File: config.mk
export PLATFORM = asap7
export DESIGN_NAME = miriscv_irq_ctrl
export DESIGN_NICKNAME = d
export VERILOG_FILES = /design/src/rtl/miriscv_irq_ctrl.sv
export SDC_FILE = /design/constraint.sdc
export NUM_CORES = 1
export LEC_CHECK = 0
export BUFFER_PORTS_ARGS = -buffer_cell BUFx2_ASAP7_75t_R
export CELL_PAD_IN_SITES_DETAIL_PLACEMENT = 1
export CELL_PAD_IN_SITES_GLOBAL_PLACEMENT = 1
export CORE_MARGIN = 0.5
export CORE_UTILIZATION = 34
export CORNER = BC
export DETAILED_ROUTE_END_ITERATION = 6
export HOLD_SLACK_MARGIN = 10.0
export PLACE_DENSITY_LB_ADDON = 0.1
export RECOVER_POWER = 50
export REMOVE_ABC_BUFFERS = 1
export SLEW_MARGIN = 20
export SYNTH_ARGS = -nofsm -noshare
export SYNTH_HDL_FRONTEND = slang
export SYNTH_SLANG_ARGS = --single-unit
File: constraint.sdc
# times in ps, capacitances in fF
create_clock -name clk -period 380 [get_ports clk]
set_clock_uncertainty 20 [all_clocks]
set_input_delay 95 -clock clk [delete_from_list [all_inputs] [get_ports clk]]
set_output_delay 95 -clock clk [all_outputs]
set_load 1 [all_outputs]
File: src/rtl/miriscv_irq_ctrl.sv
// miriscv_irq_ctrl: masks 32 level IRQ lines, picks the lowest pending index and
// sequences trap request, CSR capture and one-hot mret acknowledge back to the device.
module miriscv_irq_ctrl (
    input  logic        clk,
    input  logic        reset,
    input  logic [31:0] irq_req_i,
    input  logic [31:0] mie_i,
    input  logic        int_ack_i,
    input  logic        mret_i,
    output logic        int_o,
    output logic [31:0] mcause_o,
    output logic [31:0] irq_ret_o,
    output logic        irq_active_o
);
    typedef enum logic [1:0] {IDLE, REQ, SERVICE, ACK} state_e;
    state_e      state, state_d;
    logic [4:0]  idx, idx_d, win;
    logic [31:0] pend;
    always_comb begin
        pend = irq_req_i & mie_i;
        win = '0;
        for (int i = 31; i >= 0; i--)
            if (pend[i]) win = 5'(i);
        state_d = state;
        idx_d = idx;
        case (state)
            IDLE: if (|pend) begin
                state_d = REQ;
                idx_d = win;
            end
            REQ:     state_d = int_ack_i ? SERVICE : REQ;
            SERVICE: state_d = mret_i ? ACK : SERVICE;
            default: state_d = IDLE;
        endcase
    end
    // Outputs are registered from the next state so they change on the same edge as the state.
    always_ff @(posedge clk or negedge reset) begin
        if (!reset) begin
            state <= IDLE;
            idx <= '0;
            int_o <= 1'b0;
            mcause_o <= '0;
            irq_ret_o <= '0;
            irq_active_o <= 1'b0;
        end else begin
            state <= state_d;
            idx <= idx_d;
            int_o <= state_d == REQ;
            irq_active_o <= state_d == REQ || state_d == SERVICE;
            irq_ret_o <= state_d == ACK ? 32'(1) << idx_d : '0;
            mcause_o <= state_d == REQ ? {1'b1, 26'b0, idx_d} : mcause_o;
        end
    end
endmodule
==> impl_metrics.env, run 1 <==
export IMPL_outcome="finished, final reports clean"
export IMPL_cts_buffers_inserted=5
export IMPL_p_clk_share_pct=18.1
export IMPL_final_min_clock_period_ps=283
export IMPL_ir_worst_vdd_mv=3.68
export IMPL_synth_top_area_share_pct=43.5
export IMPL_powerDensity_nw_per_um2=11900
export IMPL_cts_root_buf="BUFx4"
export IMPL_seq_area_frac_synth_pct=43.5
export IMPL_setup_ws_ps=97.5
export IMPL_hold_start="mcause_o[31]"
export IMPL_required_ps=389
export IMPL_max_freq_ghz=3.54
export IMPL_drive_above_1_share_pct=37.9
export IMPL_clock_latency_ps=43
export IMPL_drc=0
export IMPL_num_io_pins=134
export IMPL_ys_ff_latch=47
export IMPL_cp_end_kind="register"
export IMPL_cts_tree="built"
export IMPL_fp_dieW_um=12.0
export IMPL_firstDrtPassIters=4
export IMPL_synth_commonest_cells="INVx1, DFFASRHQNx1, BUFx2"
export IMPL_hpwlAfterDp_um=710
export IMPL_finalNetCount=529
export IMPL_synth_most_common_cell="INVx1"
export IMPL_cts_setup_buffers=0
export IMPL_synth_area_um2=41.0
export IMPL_nFillCells=881
export IMPL_synth_fa_ha_area_share_pct=0
export IMPL_antenna_left=0
export IMPL_via_count=3139
export IMPL_cts_hold_buf=0
export IMPL_timing_hold_ws_ps=19.0
export IMPL_coreArea_um2=118
export IMPL_grt_usage_pct=7.27
export IMPL_drv_cap=0
export IMPL_num_antenna_cells=0
export IMPL_finalHoldViolCount=0
export IMPL_syn_to_final_growth_pct=29.0
export IMPL_regToRegStartpoint="state[0]"
export IMPL_wl_per_cell_um=1.54
export IMPL_clk_pin_slew_worst_paths_ps=18
export IMPL_drt_vias_per_instance=5.79
export IMPL_critical_path_class="input pin to register"
export IMPL_h_tree_depth=2
export IMPL_power_leakage_nw=23.8
export IMPL_synth_warnings=1
export IMPL_synthFlopType="DFFASRHQNx1"
export IMPL_yosysTopAreaCell="DFFASRHQNx1"
export IMPL_synth_compound_area_share_pct=22.3
export IMPL_rsz0062_at_grt="false"
export IMPL_crit_start="irq_req_i[11]"
export IMPL_slew_viol_final=0
export IMPL_min_path_type="register to register"
export IMPL_power_total_uw=629
export IMPL_routed_wl_um=836
export IMPL_grt_pass1_wl_um=1400
export IMPL_synth_comb_area_leader="simple AND/OR/NAND/NOR gates"
export IMPL_worst_pin_slew_ps=150
export IMPL_rows=40
export IMPL_async_flop_share_pct=100
export IMPL_clock_sinks=47
export IMPL_initial_core_util_pct=34.8
export IMPL_critPathLaunchType="input pin"
export IMPL_drt_iter0_markers=34
export IMPL_p_sw_share_pct=42.9
export IMPL_arrival_ps=292
export IMPL_die_area_um2=143
export IMPL_avgSynthCellArea_um2=0.134
export IMPL_synth_xor_area_share_pct=0
export IMPL_die_h_um=12.0
export IMPL_place_congestion=0.529
export IMPL_dp_slack_ps=54.0
export IMPL_p_comb_share_pct=51.2
export IMPL_switching_power_uw=270
export IMPL_max_slew_margin_rel_pct=53.2
export IMPL_fin_crit_sh_pct=74.3
export IMPL_gr_total_overflow=0
export IMPL_synthTopCellsByArea="DFFASRHQNx1, INVx1, NAND2x1"
export IMPL_grt_pass1_vias=3249
export IMPL_synth_simple_area_share_pct=22.7
export IMPL_grt_max_degree=48
export IMPL_fin_setup_tns_ps=0
export IMPL_cts_resized=0
export IMPL_synth_cell_types=36
export IMPL_p_seq_share_pct=30.7
export IMPL_p_int_uw=359
export IMPL_io_buffers=107
export IMPL_syn_inst=306
export IMPL_clockBufferDepth=2
export IMPL_setup_violations=0
export IMPL_dp_cells=534
export IMPL_path_max_fanout=16
export IMPL_layout_cells_non_filler=542
export IMPL_reg2reg_slack_ps=131
[power groups by stage]
stage	clock network (mW)	registers (mW)	logic, mW
2_1_floorplan	0	0.194	0.252
3_3_place_gp	0	0.197	0.323
3_5_place_dp	0	0.197	0.325
4_1_cts	0.116	0.193	0.325
5_1_grt	0.121	0.195	0.339
6_report	0.114	0.193	0.322
[state kept, by name, indices dropped and copies added (netlist names)]
register,flops
mcause_o,6
irq_ret_o,32
int_o,1
state,2
irq_active_o,1
idx,5
[kinds of logic (layout without fill, tap and decap cells)]
family                 after synthesis  after routing
other                                2             73
DFF                                 47             47
AOI/OAI and AO/OA                   75             75
buffers and inverters               83            168
and+or+nand+nor                     99             99
[critical path, cell delays in order]
cell and delay [ps]:
BUFx2 13, AO22x2 25, OR4x2 38, OAI21x1 22, AND2x4 28, OA21x2 32
INVx6 8, OA21x2 18, NAND2x1 7
[metal layers]
| metal | GRT usage, % | up-vias | routed length, um |
|---|---|---|---|
| M1 | - | 1253 | - |
| M3 | 15.4 | 175 | 427 |
| M2 | 14.1 | 1640 | 298 |
| M7 | 0 | - | 0 |
| M5 | 3.26 | 0 | 48 |
| M4 | 2.75 | 71 | 61 |
| M6 | 0 | 0 | 0 |
[final timing paths]
check                                endpoint  depth (start not counted)
worst max-delay path              mcause_o[0]                          9
worst min-delay path             mcause_o[31]                          1
worst max register to register  irq_ret_o[12]                          6
worst min register to register   mcause_o[31]                          1
max in group asynchronous       irq_ret_o[15]                          1
min in group asynchronous         mcause_o[2]                          1
[through the flow]
step	area, um2	util, %
after global routing	52.9	44.9
after global placement	52.0	44.1
after detailed placement	52.0	44.1
after floorplan	41.8	-
after CTS	52.9	44.9
final	52.9	44.9
[layout make-up]
type / count / area, um2 / area share (%)
Clock buffer: 7 / 0.816 / 1.54
Tie cell: 73 / 3.19 / 6.04
Tap cell: 80 / 2.33 / 4.41
Clock inverter: 1 / 0.0875 / 0.165
Inverter: 53 / 2.39 / 4.52
Timing Repair Buffer: 107 / 7.80 / 14.8
Sequential cell: 47 / 17.8 / 33.7
Multi-Input combinational cell: 174 / 18.4 / 34.9
[placed cells by master, fill, tap and decap left out, types with 2 or more instances in the layout]
master / instances
AND4x1: 11
AOI21x1: 4
AND3x1: 11
OR3x1: 3
BUFx2: 108
OR4x1: 4
AO32x1: 7
AND2x2: 18
AO22x2: 5
INVx1: 52
NOR2x1: 13
OA21x2: 13
AO21x1: 11
DFFASRHQNx1: 47
OAI21x1: 5
AO222x2: 3
TIEHIx1: 47
TIELOx1: 26
AOI22x1: 5
NAND2x1: 25
OR2x2: 4
AO22x1: 12
NAND3x1: 2
BUFx4: 5
OA211x2: 4
AND3x2: 4
AO21x2: 2
Note: power is estimated with default switching activity, not from simulation.
==> inputs of run 2 (changes only) <==
==> constraint.sdc (replaced) <==
# times in ps, capacitances in fF
create_clock -name clk -period 235 [get_ports clk]
set_clock_uncertainty 20 [all_clocks]
set_input_delay 58.75 -clock clk [delete_from_list [all_inputs] [get_ports clk]]
set_output_delay 58.75 -clock clk [all_outputs]
set_load 1 [all_outputs]
==> run 2 against run 1 <==
First-iteration DRC count is 140% higher. Register-to-register slack worse by 120 ps. Wire length is 10% higher. Non-clock buffer count is 75 higher. Critical path depth stayed put. Clock power is 63% higher. Flip-flop and latch count stayed put. Critical path type unchanged. Largest cell class unchanged. Highest routed layer unchanged.
==> impl_metrics.env, run 2 (synthesized netlist as in run 1, its figures left out) <==
export IMPL_outcome="finished, final reports clean"
export IMPL_clk_pin_slew_worst_paths_ps=19
export IMPL_place_congestion=0.531
export IMPL_regMostFlops="irq_ret_o"
export IMPL_grt_usage_pct=8.19
export IMPL_nFillCells=900
export IMPL_utilization_pct=50.5
export IMPL_ir_worst_vdd_mv=6.07
export IMPL_arrival_ps=239
export IMPL_dp_slack_ps=-41.4
export IMPL_die_h_um=12.0
export IMPL_clock_sinks=47
export IMPL_max_freq_ghz=4.35
export IMPL_cts_resized=0
export IMPL_coreArea_um2=118
export IMPL_routed_wl_um=920
export IMPL_cts_setup_buffers=0
export IMPL_fp_dieW_um=12.0
export IMPL_powerDensity_nw_per_um2=19700
export IMPL_antenna_left=0
export IMPL_syn_to_final_growth_pct=45.2
export IMPL_num_io_pins=134
export IMPL_slew_viol_final=0
export IMPL_gr_total_overflow=0
export IMPL_crit_start="irq_req_i[13]"
export IMPL_grt_max_degree=20
export IMPL_p_int_uw=697
export IMPL_p_comb_share_pct=58.1
export IMPL_drc=0
export IMPL_reg_top3="irq_ret_o x32, mcause_o x6, idx x5"
export IMPL_power_leakage_nw=29.2
export IMPL_clockBufferDepth=2
export IMPL_die_area_um2=143
export IMPL_finalNetCount=604
export IMPL_regToRegStartpoint="state[1]"
export IMPL_drv_cap=0
export IMPL_switching_power_uw=473
export IMPL_min_path_type="register to register"
export IMPL_p_sw_share_pct=40.4
export IMPL_cts_root_buf="BUFx4"
export IMPL_setup_ws_ps=5.17
export IMPL_rsz0062_at_grt="false"
export IMPL_largest_reg_flops=32
export IMPL_rows=40
export IMPL_max_slew_margin_rel_pct=79.7
export IMPL_firstDrtPassIters=2
export IMPL_cts_buffers_inserted=5
export IMPL_cts_tree="built"
export IMPL_h_tree_depth=2
export IMPL_fin_crit_sh_pct=97.8
export IMPL_p_clk_share_pct=15.9
export IMPL_mostFrequentLayoutCells="BUFx2, BUFx3, INVx1, DFFASRHQNx1, TIEHIx1"
export IMPL_timing_hold_ws_ps=17.6
export IMPL_critical_path_class="input pin to register"
export IMPL_cp_end_kind="register"
export IMPL_via_count=3409
export IMPL_drt_iter0_markers=81
export IMPL_path_max_fanout=4
export IMPL_wl_per_cell_um=1.49
export IMPL_mostFrequentLayoutCell="BUFx2"
export IMPL_drt_vias_per_instance=5.53
export IMPL_clock_latency_ps=43
export IMPL_grt_pass1_vias=3808
export IMPL_p_seq_share_pct=26.0
export IMPL_num_antenna_cells=0
export IMPL_required_ps=244
export IMPL_grt_pass1_wl_um=1600
export IMPL_hold_start="mcause_o[31]"
export IMPL_hpwlAfterDp_um=822
export IMPL_setup_violations=0
export IMPL_io_buffers=107
export IMPL_drive_above_1_share_pct=46.6
export IMPL_critPathLaunchType="input pin"
export IMPL_finalHoldViolCount=0
export IMPL_final_min_clock_period_ps=230
export IMPL_initial_core_util_pct=34.8
export IMPL_worst_pin_slew_ps=64.8
-- run 2: routing by layer --
layer  up-vias  wire [um]  track usage [%]
M1        1403          -                -
M2        1768        316             15.5
M3         169        496             18.6
M4          69         61             2.64
M5           0         46             2.89
M6           0          0                0
M7           -          0                0
-- run 2: layout make-up --
cell class	instances	area [um2]	share of cell area [%]
clock buffers	6	0.744	1.25
clock inverters	2	0.175	0.294
inverters	53	2.39	4.02
multi-input cells	174	18.4	31.0
flip-flops and latches	47	17.8	29.9
well taps	80	2.33	3.92
tie cells	73	3.19	5.37
repair buffers	182	14.4	24.3
-- run 2: power groups by stage --
stage          logic (mW)  clock network, mW  registers (mW)
6_report            0.680              0.186           0.304
3_5_place_dp        0.683                  0           0.312
3_3_place_gp        0.679                  0           0.311
2_1_floorplan       0.408                  0           0.313
5_1_grt             0.715              0.199           0.306
4_1_cts             0.686              0.190           0.305
-- run 2: what timing repair did --
item	4_1_cts	5_1_grt
endpoints found under the hold margin	13	0
setup endpoints to repair	0	9
hold buffers	3	0
-- run 2: path summary, 6_finish.rpt --
| kind | endpoint | slack, ps | cells after the start |
|---|---|---|---|
| max reg2reg | mcause_o[0] | 7 | 7 |
| min | mcause_o[31] | 18 | 1 |
| min reg2reg | mcause_o[31] | 18 | 1 |
| min in group asynchronous | int_o | 20 | 3 |
| max in group asynchronous | irq_ret_o[30] | 119 | 4 |
| max | irq_ret_o[8] | 5 | 9 |
-- run 2: through the flow --
stage | cells | power [mW] | area, um2 | TNS, ps
6_report | 617 | 1.17 | 59.5 | 0
5_1_grt | 617 | 1.22 | 59.5 | 0
4_1_cts | 617 | 1.18 | 59.6 | 0
3_5_place_dp | 606 | 0.995 | 58.5 | -1445
3_3_place_gp | 606 | 0.990 | 58.5 | -1350
2_1_floorplan | 347 | 0.721 | 41.8 | -637
-- run 2: worst max-delay path, stage by stage --
cell and delay, ps:
BUFx2 11, AO22x1 22, OR4x2 36, OAI21x1 19, BUFx3 18, AND4x1 27, AOI21x1 8, OA31x2 26
NOR2x1 10
==> inputs of run 3 (changes only) <==
--- a/config.mk
+++ b/config.mk
@@ -14,7 +14,6 @@
 export DETAILED_ROUTE_END_ITERATION = 6
 export HOLD_SLACK_MARGIN = 10.0
 export PLACE_DENSITY_LB_ADDON = 0.1
-export RECOVER_POWER = 50
 export REMOVE_ABC_BUFFERS = 1
 export SLEW_MARGIN = 20
 export SYNTH_ARGS = -nofsm -noshare
==> run 3 against run 2 <==
First-iteration DRC count unchanged. Critical path depth is the same. Cell count stayed put. Largest cell class unchanged. Highest routed layer unchanged. Combinational power is essentially flat. Largest power group unchanged. Count of clock-buffer cells in the layout unchanged. Utilization is 0.099 points higher.
==> impl_metrics.env, run 3 (synthesized netlist as in run 1, its figures left out) <==
export IMPL_powerDensity_nw_per_um2=19700
export IMPL_mostFrequentLayoutCells="BUFx2, BUFx3, INVx1, DFFASRHQNx1, TIEHIx1"
export IMPL_finalHoldViolCount=0
export IMPL_num_io_pins=134
export IMPL_reg_top3="irq_ret_o x32, mcause_o x6, idx x5"
export IMPL_cts_resized=0
export IMPL_fp_dieW_um=12.0
export IMPL_grt_usage_pct=8.19
export IMPL_io_buffers=107
export IMPL_cp_end_kind="register"
export IMPL_antenna_left=0
export IMPL_critical_path_class="input pin to register"
export IMPL_max_slew_margin_rel_pct=81.8
export IMPL_die_area_um2=143
export IMPL_clk_pin_slew_worst_paths_ps=19
export IMPL_path_max_fanout=4
export IMPL_setup_violations=0
export IMPL_grt_max_degree=20
export IMPL_p_int_uw=699
export IMPL_regMostFlops="irq_ret_o"
export IMPL_h_tree_depth=2
export IMPL_layout_cells_non_filler=617
export IMPL_slew_viol_final=0
export IMPL_postPlaceCellArea_um2=58.5
export IMPL_p_comb_share_pct=58.2
export IMPL_nFillCells=898
export IMPL_worstHoldPathCells=1
export IMPL_gr_total_overflow=0
export IMPL_routed_wl_um=920
export IMPL_rows=40
export IMPL_grt_pass1_vias=3808
export IMPL_critPathLaunchType="input pin"
export IMPL_fin_setup_tns_ps=0
export IMPL_max_freq_ghz=4.35
export IMPL_syn_to_final_growth_pct=45.5
export IMPL_power_leakage_nw=29.4
export IMPL_via_count=3407
export IMPL_hpwlAfterDp_um=822
export IMPL_die_h_um=12.0
export IMPL_wl_per_cell_um=1.49
export IMPL_largest_reg_flops=32
export IMPL_grt_pass1_wl_um=1600
export IMPL_p_seq_share_pct=25.9
export IMPL_clock_sinks=47
export IMPL_utilization_pct=50.6
export IMPL_drt_vias_per_instance=5.52
export IMPL_timing_hold_ws_ps=17.6
export IMPL_switching_power_uw=473
export IMPL_clock_latency_ps=43
export IMPL_drt_iter0_markers=81
export IMPL_fin_area_um2=59.6
export IMPL_place_congestion=0.531
export IMPL_drive_above_1_share_pct=46.6
export IMPL_final_min_clock_period_ps=230
export IMPL_mostFrequentLayoutCell="BUFx2"
export IMPL_initial_core_util_pct=34.8
export IMPL_p_clk_share_pct=15.9
export IMPL_cts_root_buf="BUFx4"
export IMPL_worst_pin_slew_ps=58.4
export IMPL_firstDrtPassIters=2
export IMPL_required_ps=244
export IMPL_rsz0062_at_grt="false"
export IMPL_cts_buffers_inserted=5
export IMPL_finalNetCount=604
export IMPL_clockBufferDepth=2
export IMPL_fin_crit_sh_pct=97.9
export IMPL_min_path_type="register to register"
export IMPL_cts_tree="built"
export IMPL_r2r_cells=7
export IMPL_p_sw_share_pct=40.3
export IMPL_ir_worst_vdd_mv=6.10
export IMPL_drc=0
export IMPL_num_antenna_cells=0
export IMPL_dp_cells=606
export IMPL_coreArea_um2=118
export IMPL_outcome="finished, final reports clean"
export IMPL_arrival_ps=239
export IMPL_drv_cap=0
[run 3: cell types whose count changed in the layout (fill, tap and decap cells not counted)]
cell    delta
BUFx3      +3
BUFx2      -4
BUFx6f     +1
[run 3: per-layer routing]
layer | up-vias | GRT usage (%) | part of all wire, % | wire length [um]
M1 | 1403 | - | - | -
M2 | 1766 | 15.5 | 34 | 316
M3 | 169 | 18.6 | 54 | 496
M4 | 69 | 2.64 | 6.6 | 61
M5 | 0 | 2.89 | 5.0 | 46
M6 | 0 | 0 | 0 | 0
M7 | - | 0 | 0 | 0
[run 3: timing repair]
action / in CTS / in global routing
endpoints found under the hold margin: 13 / 0
setup endpoints to repair: 0 / 9
setup buffers: 0 / 0
hold buffers: 3 / 0
[run 3: power groups by stage]
stage / clock (mW) / combinational (mW) / sequential, mW
after floorplan: 0 / 0.408 / 0.313
after global placement: 0 / 0.679 / 0.311
after detailed placement: 0 / 0.683 / 0.312
after CTS: 0.190 / 0.686 / 0.305
after global routing: 0.199 / 0.717 / 0.306
final: 0.186 / 0.683 / 0.304
[run 3: critical path, cell delays in order]
cell and delay (ps):
BUFx2 11, AO22x1 22, OR4x2 36, OAI21x1 20, BUFx3 18, AND4x1 27, AOI21x1 8, OA31x2 26
NOR2x1 10
[run 3: layout make-up]
class	count	area, um2	area share, %
multi-input combinational	174	18.4	30.9
sequential	47	17.8	29.9
timing repair buffer	182	14.6	24.4
tie	73	3.19	5.35
inverter	53	2.39	4.01
tap	80	2.33	3.91
clock buffer	6	0.744	1.25
clock inverter	2	0.175	0.293
[run 3: path summary, 6_finish.rpt]
check                               from  slack (ps)            end
setup / recovery           irq_req_i[13]           5   irq_ret_o[8]
hold / removal              mcause_o[31]          18   mcause_o[31]
setup reg to reg                state[1]           7    mcause_o[0]
hold reg to reg             mcause_o[31]          18   mcause_o[31]
max in group asynchronous          reset         127  irq_ret_o[26]
min in group asynchronous          reset          21          int_o
[run 3: through the flow]
stage          worst slack, ps  power (mW)
2_1_floorplan            -28.8       0.721
3_3_place_gp             -38.2       0.990
3_5_place_dp             -41.4       0.995
4_1_cts                   3.62        1.18
5_1_grt                   1.55        1.22
6_report                  4.86        1.17
